==> config.mk <==
export PLATFORM = asap7
export DESIGN_NAME = pc_sequencer_flat
export DESIGN_NICKNAME = d
export VERILOG_FILES = /design/src/rtl/pc_sequencer_if.sv /design/src/rtl/pc_sequencer.sv /design/src/flat_wrapper.sv
export SDC_FILE = /design/constraint.sdc
export NUM_CORES = 1
export LEC_CHECK = 0
export ABC_AREA = 1
export BUFFER_PORTS_ARGS = -buffer_cell BUFx4_ASAP7_75t_R
export CAP_MARGIN = 20
export CELL_PAD_IN_SITES_DETAIL_PLACEMENT = 1
export CELL_PAD_IN_SITES_GLOBAL_PLACEMENT = 1
export CORE_AREA = 1 1 17.5 17.7
export CORNER = TC
export CTS_CLUSTER_SIZE = 28
export DETAILED_ROUTE_END_ITERATION = 6
export DIE_AREA = 0 0 18.5 18.7
export GPL_TIMING_DRIVEN = 1
export MAX_ROUTING_LAYER = M5
export PLACE_DENSITY_LB_ADDON = 0.1
export SLEW_MARGIN = 20
export SYNTH_ARGS = -nofsm -noshare
export SYNTH_HDL_FRONTEND = slang
export SYNTH_SLANG_ARGS = --single-unit
==> constraint.sdc <==
# times in ps, capacitances in fF
create_clock -name clk -period 1655 [get_ports clk]
set_clock_uncertainty 15 [all_clocks]
set_input_delay 331 -clock clk [delete_from_list [all_inputs] [get_ports clk]]
set_output_delay 331 -clock clk [all_outputs]
set_load 0.5 [all_outputs]
==> src/rtl/pc_sequencer_if.sv <==
// Fetch/decode and run-control bundle between the PC sequencer and the rest of the core.
// The sequencer is the master: it owns the PC, the retire strobe and the status outputs.
interface pc_sequencer_if;
   logic [6:0]  opcode;
   logic [2:0]  funct3;
   logic [31:0] i_imm;
   logic [31:0] b_imm;
   logic [31:0] j_imm;
   logic [31:0] rs1_data;
   logic [31:0] rs2_data;
   logic        la_halt;
   logic        la_step;
   logic        la_run;
   logic        la_pc_load;
   logic [31:0] la_pc_value;
   logic        la_bp_en;
   logic [31:0] la_bp_pc;
   logic        la_clear_fault;
   logic [31:0] pc;
   logic [31:0] pc_plus4;
   logic        retire;
   logic [1:0]  state;
   logic        fault;
   logic [31:0] cycle_count;
   logic [31:0] retire_count;

   modport master (
      input  opcode, funct3, i_imm, b_imm, j_imm, rs1_data, rs2_data,
      input  la_halt, la_step, la_run, la_pc_load, la_pc_value, la_bp_en, la_bp_pc,
      input  la_clear_fault,
      output pc, pc_plus4, retire, state, fault, cycle_count, retire_count
   );

   modport slave (
      output opcode, funct3, i_imm, b_imm, j_imm, rs1_data, rs2_data,
      output la_halt, la_step, la_run, la_pc_load, la_pc_value, la_bp_en, la_bp_pc,
      output la_clear_fault,
      input  pc, pc_plus4, retire, state, fault, cycle_count, retire_count
   );
endinterface

==> src/rtl/pc_sequencer.sv <==
// Program counter, branch resolution and logic-analyzer run control for a single-cycle core.
// retire gates every architectural write; it is combinational from pc and the decode inputs.
module pc_sequencer #(
   parameter logic [31:0] RESET_PC     = 32'h0000_0000,
   parameter int unsigned IMEM_WORDS   = 16,
   parameter bit          START_HALTED = 1'b0
) (
   input logic            clk,
   input logic            rst_n,
   pc_sequencer_if.master bus
);

   typedef enum logic [1:0] {
      StRun   = 2'b00,
      StHalt  = 2'b01,
      StStep  = 2'b10,
      StFault = 2'b11
   } state_e;

   localparam logic [6:0]  OpBranch = 7'b1100011;
   localparam logic [6:0]  OpJal    = 7'b1101111;
   localparam logic [6:0]  OpJalr   = 7'b1100111;
   localparam logic [6:0]  OpSystem = 7'b1110011;
   localparam logic [31:0] PcMask   = (32'(IMEM_WORDS) * 32'd4 - 32'd1) & ~32'h3;
   localparam state_e      ResetSt  = START_HALTED ? StHalt : StRun;

   state_e      state_q, state_d;
   logic [31:0] pc_q, pc_d;
   logic        skip_q, skip_d;
   logic [31:0] cycle_q, retire_q;

   logic [31:0] pc_plus4;
   logic [31:0] jalr_sum;
   logic [31:0] target;
   logic        taken;
   logic        redirect;
   logic        misaligned;
   logic        bp_hit;
   logic        ebreak_hit;
   logic        retire;

   assign pc_plus4 = pc_q + 32'd4;
   assign jalr_sum = bus.rs1_data + bus.i_imm;

   always_comb begin
      taken = 1'b0;
      case (bus.funct3)
         3'b000:  taken = (bus.rs1_data == bus.rs2_data);
         3'b001:  taken = (bus.rs1_data != bus.rs2_data);
         3'b100:  taken = ($signed(bus.rs1_data) < $signed(bus.rs2_data));
         3'b101:  taken = ($signed(bus.rs1_data) >= $signed(bus.rs2_data));
         3'b110:  taken = (bus.rs1_data < bus.rs2_data);
         3'b111:  taken = (bus.rs1_data >= bus.rs2_data);
         default: taken = 1'b0;
      endcase
   end

   always_comb begin
      target   = pc_plus4;
      redirect = 1'b0;
      case (bus.opcode)
         OpBranch: begin
            if (taken) begin
               target   = pc_q + bus.b_imm;
               redirect = 1'b1;
            end
         end
         OpJal: begin
            target   = pc_q + bus.j_imm;
            redirect = 1'b1;
         end
         OpJalr: begin
            target   = jalr_sum & ~32'h1;
            redirect = 1'b1;
         end
         default: ;
      endcase
   end

   assign misaligned = redirect && target[1];
   // The skip flag lets the instruction we stopped on execute once after resuming.
   assign bp_hit     = bus.la_bp_en && (pc_q == bus.la_bp_pc) && !skip_q;
   assign ebreak_hit = (bus.opcode == OpSystem) && (bus.i_imm == 32'd1) && !skip_q;

   always_comb begin
      state_d = state_q;
      pc_d    = pc_q;
      skip_d  = skip_q;
      retire  = 1'b0;
      unique case (state_q)
         StRun: begin
            if (misaligned) begin
               state_d = StFault;
            end else if (bus.la_halt || bp_hit || ebreak_hit) begin
               state_d = StHalt;
            end else begin
               retire = 1'b1;
               pc_d   = target & PcMask;
            end
         end
         StHalt: begin
            if (bus.la_pc_load) begin
               pc_d = bus.la_pc_value & PcMask;
            end else if (bus.la_step) begin
               state_d = StStep;
               skip_d  = 1'b1;
            end else if (bus.la_run) begin
               state_d = StRun;
               skip_d  = 1'b1;
            end
         end
         StStep: begin
            if (misaligned) begin
               state_d = StFault;
            end else begin
               retire  = 1'b1;
               pc_d    = target & PcMask;
               state_d = StHalt;
            end
         end
         StFault: begin
            if (bus.la_clear_fault) begin
               pc_d    = RESET_PC;
               skip_d  = 1'b0;
               state_d = StHalt;
            end
         end
         default: state_d = StFault;
      endcase
      if (retire) skip_d = 1'b0;
   end

   always_ff @(posedge clk or negedge rst_n) begin
      if (!rst_n) begin
         state_q  <= ResetSt;
         pc_q     <= RESET_PC;
         skip_q   <= 1'b0;
         cycle_q  <= 32'd0;
         retire_q <= 32'd0;
      end else begin
         state_q <= state_d;
         pc_q    <= pc_d;
         skip_q  <= skip_d;
         cycle_q <= cycle_q + 32'd1;
         if (retire) retire_q <= retire_q + 32'd1;
      end
   end

   assign bus.pc           = pc_q;
   assign bus.pc_plus4     = pc_plus4;
   assign bus.retire       = retire;
   assign bus.state        = state_q;
   assign bus.fault        = (state_q == StFault);
   assign bus.cycle_count  = cycle_q;
   assign bus.retire_count = retire_q;

endmodule

==> src/flat_wrapper.sv <==
// flat-port wrapper written by rule: the top's interface ports become plain ports
module pc_sequencer_flat 
#(
   parameter logic [31:0] RESET_PC     = 32'h0000_0000,
   parameter int unsigned IMEM_WORDS   = 16,
   parameter bit          START_HALTED = 1'b0
)
  (clk, rst_n, bus_opcode, bus_funct3, bus_i_imm, bus_b_imm, bus_j_imm, bus_rs1_data, bus_rs2_data, bus_la_halt, bus_la_step, bus_la_run, bus_la_pc_load, bus_la_pc_value, bus_la_bp_en, bus_la_bp_pc, bus_la_clear_fault, bus_pc, bus_pc_plus4, bus_retire, bus_state, bus_fault, bus_cycle_count, bus_retire_count);
  pc_sequencer_if bus_i ();
  input logic clk;
  input logic rst_n;
  input wire logic [$bits(bus_i.opcode)-1:0] bus_opcode;
  input wire logic [$bits(bus_i.funct3)-1:0] bus_funct3;
  input wire logic [$bits(bus_i.i_imm)-1:0] bus_i_imm;
  input wire logic [$bits(bus_i.b_imm)-1:0] bus_b_imm;
  input wire logic [$bits(bus_i.j_imm)-1:0] bus_j_imm;
  input wire logic [$bits(bus_i.rs1_data)-1:0] bus_rs1_data;
  input wire logic [$bits(bus_i.rs2_data)-1:0] bus_rs2_data;
  input wire logic [$bits(bus_i.la_halt)-1:0] bus_la_halt;
  input wire logic [$bits(bus_i.la_step)-1:0] bus_la_step;
  input wire logic [$bits(bus_i.la_run)-1:0] bus_la_run;
  input wire logic [$bits(bus_i.la_pc_load)-1:0] bus_la_pc_load;
  input wire logic [$bits(bus_i.la_pc_value)-1:0] bus_la_pc_value;
  input wire logic [$bits(bus_i.la_bp_en)-1:0] bus_la_bp_en;
  input wire logic [$bits(bus_i.la_bp_pc)-1:0] bus_la_bp_pc;
  input wire logic [$bits(bus_i.la_clear_fault)-1:0] bus_la_clear_fault;
  output wire logic [$bits(bus_i.pc)-1:0] bus_pc;
  output wire logic [$bits(bus_i.pc_plus4)-1:0] bus_pc_plus4;
  output wire logic [$bits(bus_i.retire)-1:0] bus_retire;
  output wire logic [$bits(bus_i.state)-1:0] bus_state;
  output wire logic [$bits(bus_i.fault)-1:0] bus_fault;
  output wire logic [$bits(bus_i.cycle_count)-1:0] bus_cycle_count;
  output wire logic [$bits(bus_i.retire_count)-1:0] bus_retire_count;
  assign bus_i.opcode = bus_opcode;
  assign bus_i.funct3 = bus_funct3;
  assign bus_i.i_imm = bus_i_imm;
  assign bus_i.b_imm = bus_b_imm;
  assign bus_i.j_imm = bus_j_imm;
  assign bus_i.rs1_data = bus_rs1_data;
  assign bus_i.rs2_data = bus_rs2_data;
  assign bus_i.la_halt = bus_la_halt;
  assign bus_i.la_step = bus_la_step;
  assign bus_i.la_run = bus_la_run;
  assign bus_i.la_pc_load = bus_la_pc_load;
  assign bus_i.la_pc_value = bus_la_pc_value;
  assign bus_i.la_bp_en = bus_la_bp_en;
  assign bus_i.la_bp_pc = bus_la_bp_pc;
  assign bus_i.la_clear_fault = bus_la_clear_fault;
  assign bus_pc = bus_i.pc;
  assign bus_pc_plus4 = bus_i.pc_plus4;
  assign bus_retire = bus_i.retire;
  assign bus_state = bus_i.state;
  assign bus_fault = bus_i.fault;
  assign bus_cycle_count = bus_i.cycle_count;
  assign bus_retire_count = bus_i.retire_count;
  pc_sequencer #(.RESET_PC(RESET_PC), .IMEM_WORDS(IMEM_WORDS), .START_HALTED(START_HALTED)) u_core (.clk(clk), .rst_n(rst_n), .bus(bus_i));
endmodule
==> results.yml, run 1 <==
logic_synthesis:
  ys.flop_type: "DFFASRHQNx1"
  yosysSeqAreaShare_pct: 25.1
  synth_most_common_cell: "INVx1"
  async_flop_share_pct: 100
  ys_top_cells_by_count: "153 x INVx1, 96 x NOR2x1, 76 x XOR2x2"
  synth_area_leaders: "DFFASRHQNx1 25%, XOR2x2 11%, OAI21x1 7.9%"
  synth.largest_area_cell: "DFFASRHQNx1"
  synth_top_area_share_pct: 25.1
  yosysWarningCount: 1
  synthCells: 881
  synth_area_um2: 107
  ys_seq_elements: 71
  synth_area_per_cell_um2: 0.122
  ys_types: 39
run_status:
  outcome: "complete, no violations"
worst_setup_path:
  crit_end: "bus_retire"
  cp_max_fo: 21
  arrival_ps: 761
  cp-end-kind: "output port"
  crit_type: "in2out"
  required_ps: 1309
  start_kind: "primary input"
  reg2reg_to: "u_core.bus.retire_count[0]$_DFFE_PN0P_"
  reg2reg_slack_ps: 1075
  r2r-start: "u_core.bus.pc[2]$_DFFE_PN0P_"
  crit_start: "bus_rs2_data[30]"
  ff2ff_path_depth: 10
global_routing:
  first_global_vias: 8082
  grt_remaining_overflow: 0
  grtUsageTotal_pct: 10.9
  grt_max_degree: 72
  grt_first_pass_wirelength_um: 3760
timing:
  finalMaxSlewViolations: 0
  grt_setup_unrepaired: "no"
  hold_viol_final: 0
  final.setup.tns_ps: 0
  max_freq_mhz: 903
  worst_pin_slew_ps: 230
  setup_viol: 0
  slew_headroom_pct: 28.2
  period_share_pct: 66.9
  period_minus_slack_ps: 1107
placement:
  gp_congestion: 0.590
  numPortBuffers: 236
  dp_cells: 1298
  post-dp-hpwl_um: 2130
clocking:
  worstSkewPairLatency_ps: 65
  htreeDepth: 3
  cts_sinks: 71
  tritoncts: "built"
  cts_root_buffer: "BUFx4"
  post-cts-setup-buffer-count: 0
  path_clk_slew_ps: 24
  post_cts_resized: 0
  clock_path_buffers: 2
  ctsHoldBuffers: 0
  cts_made_buffers: 9
floorplan:
  die-area_um2: 346
  die_h_um: 18.7
  dieWidth_um: 18.5
  core_um2: 271
  io-pin-count: 374
  rows: 61
  initial_core_util_pct: 39.5
final_layout:
  nFillCells: 2018
  area_delta_synth_final_pct: 27.5
  final_core_util_pct: 50.4
  nets: 1435
  layout-drive-gt1-share_pct: 37.8
  antenna_cells: 0
  layout.cells.non_filler: 1314
drt:
  m3_length_um: 1120
  vias: 7748
  routedWlPerCell_um: 1.81
  via_per_inst: 5.90
  drt_first_pass_iters: 3
  m4_length_um: 175
  drt-m2-wl_um: 838
  drcViolationCount: 0
  ant_nets: 0
  drt-total-wl_um: 2380
  dr.first_iter.drc_count: 94
pwr:
  peakVddDrop_uv: 1100
  p_leak_nw: 114
  powerDensity_nw_per_um2: 1420
min_path:
  hold_class: "reg2reg"
run:
  maxCapViolCount: 0
-- placed cells by master, fill, tap and decap left out, types with 17 or more instances in the layout --
master,count
AND2x2,24
AND3x1,31
AO21x1,18
AOI21x1,40
BUFx4,245
DFFASRHQNx1,71
INVx1,153
NAND2x1,69
NAND2x2,41
NOR2x1,96
OAI21x1,73
TIEHIx1,71
TIELOx1,55
XNOR2x2,17
XOR2x2,76
-- stage by stage --
stage / total power (W) / area [um2] / hold slack, ps / worst slack, ps
after floorplan: 0.000137 / 113 / 38.6 / 655
after global placement: 0.000158 / 135 / 40.6 / 554
after detailed placement: 0.000159 / 135 / 41.3 / 548
after CTS: 0.000196 / 137 / 43.3 / 548
after global routing: 0.000203 / 137 / 43.8 / 525
final: 0.000194 / 137 / 43.1 / 548
-- layout make-up --
cell class,instances,area (um2),share of cell area (%)
clock buffer,11,1.30,0.949
clock inverter,5,0.671,0.491
inverter,165,7.41,5.42
multi-input combinational,577,67.2,49.1
sequential,71,26.9,19.7
tap,122,3.56,2.60
tie,126,5.51,4.03
timing repair buffer,237,24.2,17.7
-- metal layers --
metal	global-route usage (%)	up-vias	share of wire, %
M1	-	3128	-
M2	16.7	4032	35
M3	16.9	376	47
M4	2.95	212	7.4
M5	4.77	0	10
M6	-	0	0
M7	-	-	0
-- state kept, by name, summed over array words and instances, names as in the netlist --
name and cells:
u_core.skip_q 1, u_core.bus.cycle_count 32, u_core.bus.pc 4, u_core.bus.state 2, u_core.bus.retire_count 32
-- cell families (layout without fill, tap and decap cells) --
kind of cell / count (synthesis) / in the layout / synth area share (%)
DFF: 71 / 71 / 25.1
adders and majority gates: 8 / 8 / 1.39
xor gates and xnor gates: 107 / 107 / 16.2
buffers and inverters: 231 / 418 / 12.1
other: 2 / 126 / 0.0816
and+or+nand+nor: 314 / 314 / 29.4
AOI/OAI and AO/OA: 148 / 148 / 15.6
-- power breakdown --
group          switching, W  leakage (nW)  internal (W)
registers        0.00000731          10.6     0.0000374
logic             0.0000612           101     0.0000515
clock network     0.0000203          2.17     0.0000160
-- how the worst min path moves through the flow --
stage                                        startpoint                                   to  slack, ps  cells past startpoint
finish              u_core.bus.cycle_count[0]$_DFF_PN0_  u_core.bus.cycle_count[0]$_DFF_PN0_         43                      0
global route        u_core.bus.cycle_count[0]$_DFF_PN0_  u_core.bus.cycle_count[0]$_DFF_PN0_         44                      0
CTS                 u_core.bus.cycle_count[0]$_DFF_PN0_  u_core.bus.cycle_count[0]$_DFF_PN0_         43                      0
detailed placement  u_core.bus.cycle_count[0]$_DFF_PN0_  u_core.bus.cycle_count[0]$_DFF_PN0_         41                      0
global placement    u_core.bus.cycle_count[0]$_DFF_PN0_  u_core.bus.cycle_count[0]$_DFF_PN0_         41                      0
floorplan           u_core.bus.cycle_count[0]$_DFF_PN0_  u_core.bus.cycle_count[0]$_DFF_PN0_         39                      0
-- critical path: stages --
cell and delay [ps]:
BUFx4 24, XOR2x2 44, NOR2x2 15, INVx2 12
NOR2x2 14, INVx3 13, NOR2x2 14, NAND2x2 17
NOR3x1 15, NOR2x1 15, AOI21x1 19, NAND3x2 35
AOI21x1 35, NAND2x2 86, INVx1 22, BUFx4 32
Note: power is estimated with default switching activity, not from simulation.
==> run 2, diff against run 1 <==
--- a/config.mk
+++ b/config.mk
@@ -5,16 +5,16 @@
 export SDC_FILE = /design/constraint.sdc
 export NUM_CORES = 1
 export LEC_CHECK = 0
-export ABC_AREA = 1
+export ABC_AREA = 0
 export BUFFER_PORTS_ARGS = -buffer_cell BUFx4_ASAP7_75t_R
 export CAP_MARGIN = 20
 export CELL_PAD_IN_SITES_DETAIL_PLACEMENT = 1
 export CELL_PAD_IN_SITES_GLOBAL_PLACEMENT = 1
-export CORE_AREA = 1 1 17.5 17.7
+export CORE_AREA = 1 1 17.3 17.5
 export CORNER = TC
 export CTS_CLUSTER_SIZE = 28
 export DETAILED_ROUTE_END_ITERATION = 6
-export DIE_AREA = 0 0 18.5 18.7
+export DIE_AREA = 0 0 18.3 18.5
 export GPL_TIMING_DRIVEN = 1
 export MAX_ROUTING_LAYER = M5
 export PLACE_DENSITY_LB_ADDON = 0.1
==> constraint.sdc (replaced) <==
# times in ps, capacitances in fF
create_clock -name clk -period 1070 [get_ports clk]
set_clock_uncertainty 15 [all_clocks]
set_input_delay 214 -clock clk [delete_from_list [all_inputs] [get_ports clk]]
set_output_delay 214 -clock clk [all_outputs]
set_load 0.5 [all_outputs]
==> run 2 against run 1 <==
Effect of this change: synthesized cell count fell by 18%; total power rose by 51%; critical path depth fell by 3; core utilization fell by 4.6 points; cell count fell by 12%; combinational power rose by 40%.
==> results.yml, run 2 <==
run_status:
  outcome: "complete, no violations"
global_routing:
  first_global_vias: 7381
  grt_first_pass_wirelength_um: 3590
  grtUsageTotal_pct: 10.4
  grt_max_degree: 72
  grt_remaining_overflow: 0
drt:
  drt_first_pass_iters: 4
  via_per_inst: 6.35
  m3_length_um: 1000
  drcViolationCount: 0
  dr.first_iter.drc_count: 116
  drt-total-wl_um: 2260
  m4_length_um: 200
  drt-m2-wl_um: 895
  vias: 7311
  routedWlPerCell_um: 1.96
  ant_nets: 0
worst_setup_path:
  reg2reg_slack_ps: 458
  path_cells: "BUFx4, XNOR2x2, AND4x1, AND4x1, AND3x1, XNOR2x2, OR3x1, OA21x2, OA211x2, OAI21x1, BUFx3, INVx1, BUFx4"
  crit_start: "bus_rs1_data[30]"
  reg2reg_to: "u_core.bus.retire_count[30]$_DFFE_PN0P_"
  cp_slowest_cell: "OA211x2"
  crit_end: "bus_retire"
  crit_family: "buffers and inverters"
  cp-end-kind: "output port"
  max_stage_delay_ps: 51
  ff2ff_path_depth: 11
  required_ps: 841
  arrival_ps: 675
  cp_max_fo: 28
  cp.depth: 13
  start_kind: "primary input"
  r2r-start: "u_core.bus.retire_count[0]$_DFFE_PN0P_"
  crit_type: "in2out"
  cp.buffers_inverters: 4
timing:
  period_minus_slack_ps: 904
  timing.hold.ws_ps: 43.2
  max_freq_mhz: 1110
  grt_setup_unrepaired: "no"
  slew_headroom_pct: 37.2
  worst_pin_slew_ps: 201
  period_share_pct: 84.5
  finalMaxSlewViolations: 0
  final.setup.tns_ps: 0
  setup_slack_ps: 166
  hold_viol_final: 0
  setup_viol: 0
clocking:
  post-cts-setup-buffer-count: 0
  ctsHoldBuffers: 0
  post_cts_resized: 0
  cts_made_buffers: 9
  path_clk_slew_ps: 25
  tritoncts: "built"
  cts_root_buffer: "BUFx4"
  clock_path_buffers: 2
  htreeDepth: 3
  cts_sinks: 71
  worstSkewPairLatency_ps: 64
logic_synthesis:
  ys_types: 36
  async_flop_share_pct: 100
  yosysSeqAreaShare_pct: 29.6
  synth_area_per_cell_um2: 0.126
  yosysWarningCount: 1
  synth_area_leaders: "DFFASRHQNx1 30%, XNOR2x2 16%, INVx1 6.3%"
  synth_top_area_share_pct: 29.6
  synth.largest_area_cell: "DFFASRHQNx1"
  ys_top_cells_by_count: "131 x INVx1, 91 x XNOR2x2, 71 x DFFASRHQNx1"
  synth_area_um2: 90.8
  ys.flop_type: "DFFASRHQNx1"
  ys_seq_elements: 71
  synth_most_common_cell: "INVx1"
  synthCells: 721
pwr:
  p_leak_nw: 100
  powerDensity_nw_per_um2: 2430
  peakVddDrop_uv: 1640
  power_w: 0.000293
floorplan:
  io-pin-count: 374
  initial_core_util_pct: 34.5
  die-area_um2: 339
  dieWidth_um: 18.3
  die_h_um: 18.5
  rows: 60
  core_um2: 263
final_layout:
  final_common_cell: "BUFx4"
  seq_area_um2: 26.9
  nFillCells: 1872
  layout-drive-gt1-share_pct: 44.0
  antenna_cells: 0
  multi_input_area_um2: 53.2
  nets: 1275
  area_delta_synth_final_pct: 32.8
  layout_common_cells: "245 x BUFx4, 131 x INVx1, 91 x XNOR2x2"
placement:
  post-dp-hpwl_um: 1960
  numPortBuffers: 236
  gp_congestion: 0.591
  place_ws_ps: 166
run:
  maxCapViolCount: 0
min_path:
  hold_class: "reg2reg"
run 2: cell types whose count changed after synthesis, moves of 22 or more:
cell     change
AOI21x1     -39
XOR2x2      -73
INVx1       -22
NOR2x1      -77
NAND2x2     -41
OR3x1       +25
OAI21x1     -57
NAND2x1     -51
OR4x1       +25
XNOR2x2     +74
run 2: power by group:
group / switching [W] / internal (W)
Combinational: 0.0000649 / 0.0000928
Clock: 0.0000284 / 0.0000204
Sequential: 0.0000150 / 0.0000717
Total: 0.000108 / 0.000185
run 2: worst min path at each step:
stage          slack, ps                                start                                  end  cells after the start
2_1_floorplan         38  u_core.bus.cycle_count[0]$_DFF_PN0_  u_core.bus.cycle_count[0]$_DFF_PN0_                      0
3_3_place_gp          42  u_core.bus.cycle_count[0]$_DFF_PN0_  u_core.bus.cycle_count[0]$_DFF_PN0_                      0
3_5_place_dp          42  u_core.bus.cycle_count[0]$_DFF_PN0_  u_core.bus.cycle_count[0]$_DFF_PN0_                      0
4_1_cts               44  u_core.bus.cycle_count[0]$_DFF_PN0_  u_core.bus.cycle_count[0]$_DFF_PN0_                      0
5_1_grt               45  u_core.bus.cycle_count[0]$_DFF_PN0_  u_core.bus.cycle_count[0]$_DFF_PN0_                      0
6_report              43  u_core.bus.cycle_count[0]$_DFF_PN0_  u_core.bus.cycle_count[0]$_DFF_PN0_                      0
run 2: layer usage:
metal  part of all wire [%]  global-route usage (%)  vias up
M4                      8.8                    3.40      173
M1                        -                       -     2861
M2                       40                    17.6     3858
M7                        0                       -        -
M3                       44                    14.9      419
M6                        0                       -        0
M5                      7.3                    3.67        0
run 2: through the flow:
stage	cells	utilization [%]	cell area [um2]
final	1151	45.8	121
after global routing	1151	45.8	121
after CTS	1151	45.8	121
after detailed placement	1136	45.2	119
after global placement	1136	45.2	119
after floorplan	845	-	96.2
run 2: cells by family after synthesis:
kind of cell,after synthesis,share of synthesized area (%)
AOI/OAI and AO/OA,119,16.0
DFF,71,29.6
xor gates and xnor gates,95,16.8
adders and majority gates,19,3.23
buffers and inverters,197,11.6
and+or+nand+nor,218,22.6
other,2,0.0964
run 2: final cells by class:
type,instances,area share [%]
Timing Repair Buffer,237,20.1
Sequential cell,71,22.3
Clock inverter,5,0.339
Tie cell,126,4.57
Inverter,131,4.75
Multi-Input combinational cell,451,44.2
Tap cell,120,2.90
Clock buffer,10,0.907
run 2: worst reg2reg max path, stage delays in order (launching register included):
cell	delay, ps
DFFASRHQNx1	81
OR5x1	60
OR4x1	53
OR4x1	63
OR5x1	58
OR4x1	50
OR3x1	41
OR5x1	66
OR4x1	45
INVx1	10
AND3x1	31
OA21x2	25
==> run 3, diff against run 2 <==
==> constraint.sdc (replaced) <==
# times in ps, capacitances in fF
create_clock -name clk -period 890 [get_ports clk]
set_clock_uncertainty 15 [all_clocks]
set_input_delay 178 -clock clk [delete_from_list [all_inputs] [get_ports clk]]
set_output_delay 178 -clock clk [all_outputs]
set_load 0.5 [all_outputs]
==> run 3 against run 2 <==
Effect of this change: critical path depth fell by 1; register-to-register slack got worse by 180 ps; die area did not move; core utilization barely moved; sequential share of layout area barely moved; clock power rose by 27%; critical path type unchanged; largest cell class unchanged.
==> results.yml, run 3 (synthesis gave the netlist of run 2 again) <==
worst_setup_path:
  crit_type: "in2out"
  arrival_ps: 582
  cp_slowest_cell: "OA211x2"
  start_kind: "primary input"
  cp_max_fo: 6
  path_cells: "BUFx4, XNOR2x2, AND4x1, AND4x1, AND3x1, XNOR2x2, OR3x1, OA21x2, OA211x2, OAI21x1, INVx1, BUFx4"
  max_stage_delay_ps: 51
  required_ps: 697
  cp-end-kind: "output port"
drt:
  ant_nets: 0
  drt_first_pass_iters: 3
  routedWlPerCell_um: 1.95
  vias: 7270
  dr.first_iter.drc_count: 93
  drcViolationCount: 0
  via_per_inst: 6.31
  drt-total-wl_um: 2250
timing:
  period_share_pct: 87.1
  period_minus_slack_ps: 775
  max_freq_mhz: 1290
  worst_pin_slew_ps: 186
  grt_setup_unrepaired: "no"
  setup_viol: 0
  setup_slack_ps: 115
  slew_headroom_pct: 41.8
  final.setup.tns_ps: 0
  hold_viol_final: 0
  finalMaxSlewViolations: 0
final_layout:
  layout.cells.non_filler: 1152
  fin_area_um2: 121
  layout-drive-gt1-share_pct: 44.1
  nFillCells: 1819
  area_delta_synth_final_pct: 33.0
  layout_common_cells: "245 x BUFx4, 131 x INVx1, 91 x XNOR2x2"
  nets: 1275
  antenna_cells: 0
  final_common_cell: "BUFx4"
clocking:
  path_clk_slew_ps: 25
  htreeDepth: 3
  tritoncts: "built"
  post_cts_resized: 0
  post-cts-setup-buffer-count: 0
  clock_path_buffers: 2
  ctsHoldBuffers: 0
  cts_sinks: 71
  cts_made_buffers: 9
  cts_root_buffer: "BUFx4"
  worstSkewPairLatency_ps: 63
global_routing:
  grt_max_degree: 72
  grt_remaining_overflow: 0
  grtUsageTotal_pct: 10.4
  grt_first_pass_wirelength_um: 3560
  first_global_vias: 7368
pwr:
  p_leak_nw: 100
  peakVddDrop_uv: 2000
  power_w: 0.000356
  powerDensity_nw_per_um2: 2950
floorplan:
  rows: 60
  dieWidth_um: 18.3
  io-pin-count: 374
  die-area_um2: 339
  core_um2: 263
  die_h_um: 18.5
  initial_core_util_pct: 34.5
placement:
  gp_congestion: 0.593
  dp_cells: 1136
  numPortBuffers: 236
  postPlaceCellArea_um2: 119
  post-dp-hpwl_um: 1950
  place_ws_ps: 112
run:
  maxCapViolCount: 0
run_status:
  outcome: "complete, no violations"
min_path:
  hold_class: "reg2reg"
## run 3: changes by cell type in the layout (fill, tap and decap cells not counted), sizes merged
cell,before,now
INV,136,137
## run 3: critical path, delay by kind of cell
kind	cells	cell delay, ps
compound gates	3	95
simple gates	4	145
buf+inv	3	94
xor+xnor	2	67
## run 3: layer usage
metal,global-route usage [%],vias up,wire length (um)
M2,17.2,3834,887
M6,-,0,0
M1,-,2863,-
M3,15.0,400,1000
M4,3.63,173,202
M7,-,-,0
M5,3.56,0,158
## run 3: stage by stage
stage	hold WS [ps]	util (%)
2_1_floorplan	38.1	-
3_5_place_dp	42.6	45.2
3_3_place_gp	42.0	45.2
5_1_grt	46.5	45.8
6_report	44.3	45.8
4_1_cts	44.8	45.8
## run 3: final cells by class
type,count,area [um2],area share (%)
tap,120,3.50,2.90
clock buffer,10,1.09,0.906
multi-input combinational,451,53.2,44.1
tie,126,5.51,4.57
timing repair buffer,237,24.2,20.0
inverter,131,5.73,4.75
clock inverter,6,0.539,0.447
sequential,71,26.9,22.3
## run 3: worst paths after layout
path	start	endpoint	slack, ps	cells past startpoint
setup / recovery	bus_rs1_data[30]	bus_retire	115	12
hold / removal	u_core.bus.cycle_count[0]$_DFF_PN0_	u_core.bus.cycle_count[0]$_DFF_PN0_	44	0
setup reg to reg	u_core.bus.retire_count[0]$_DFFE_PN0P_	u_core.bus.retire_count[30]$_DFFE_PN0P_	282	11
hold reg to reg	u_core.bus.cycle_count[0]$_DFF_PN0_	u_core.bus.cycle_count[0]$_DFF_PN0_	44	0
max in group asynchronous	rst_n	u_core.bus.retire_count[11]$_DFFE_PN0P_	685	1
min in group asynchronous	rst_n	u_core.bus.cycle_count[6]$_DFF_PN0_	121	1
## run 3: power breakdown
| part | internal (W) | total, W | leakage, nW | switching [W] |
|---|---|---|---|---|
| clock | 0.0000254 | 0.0000619 | 1.95 | 0.0000365 |
| combinational | 0.000112 | 0.000190 | 86.6 | 0.0000785 |
| sequential | 0.0000861 | 0.000104 | 11.9 | 0.0000180 |
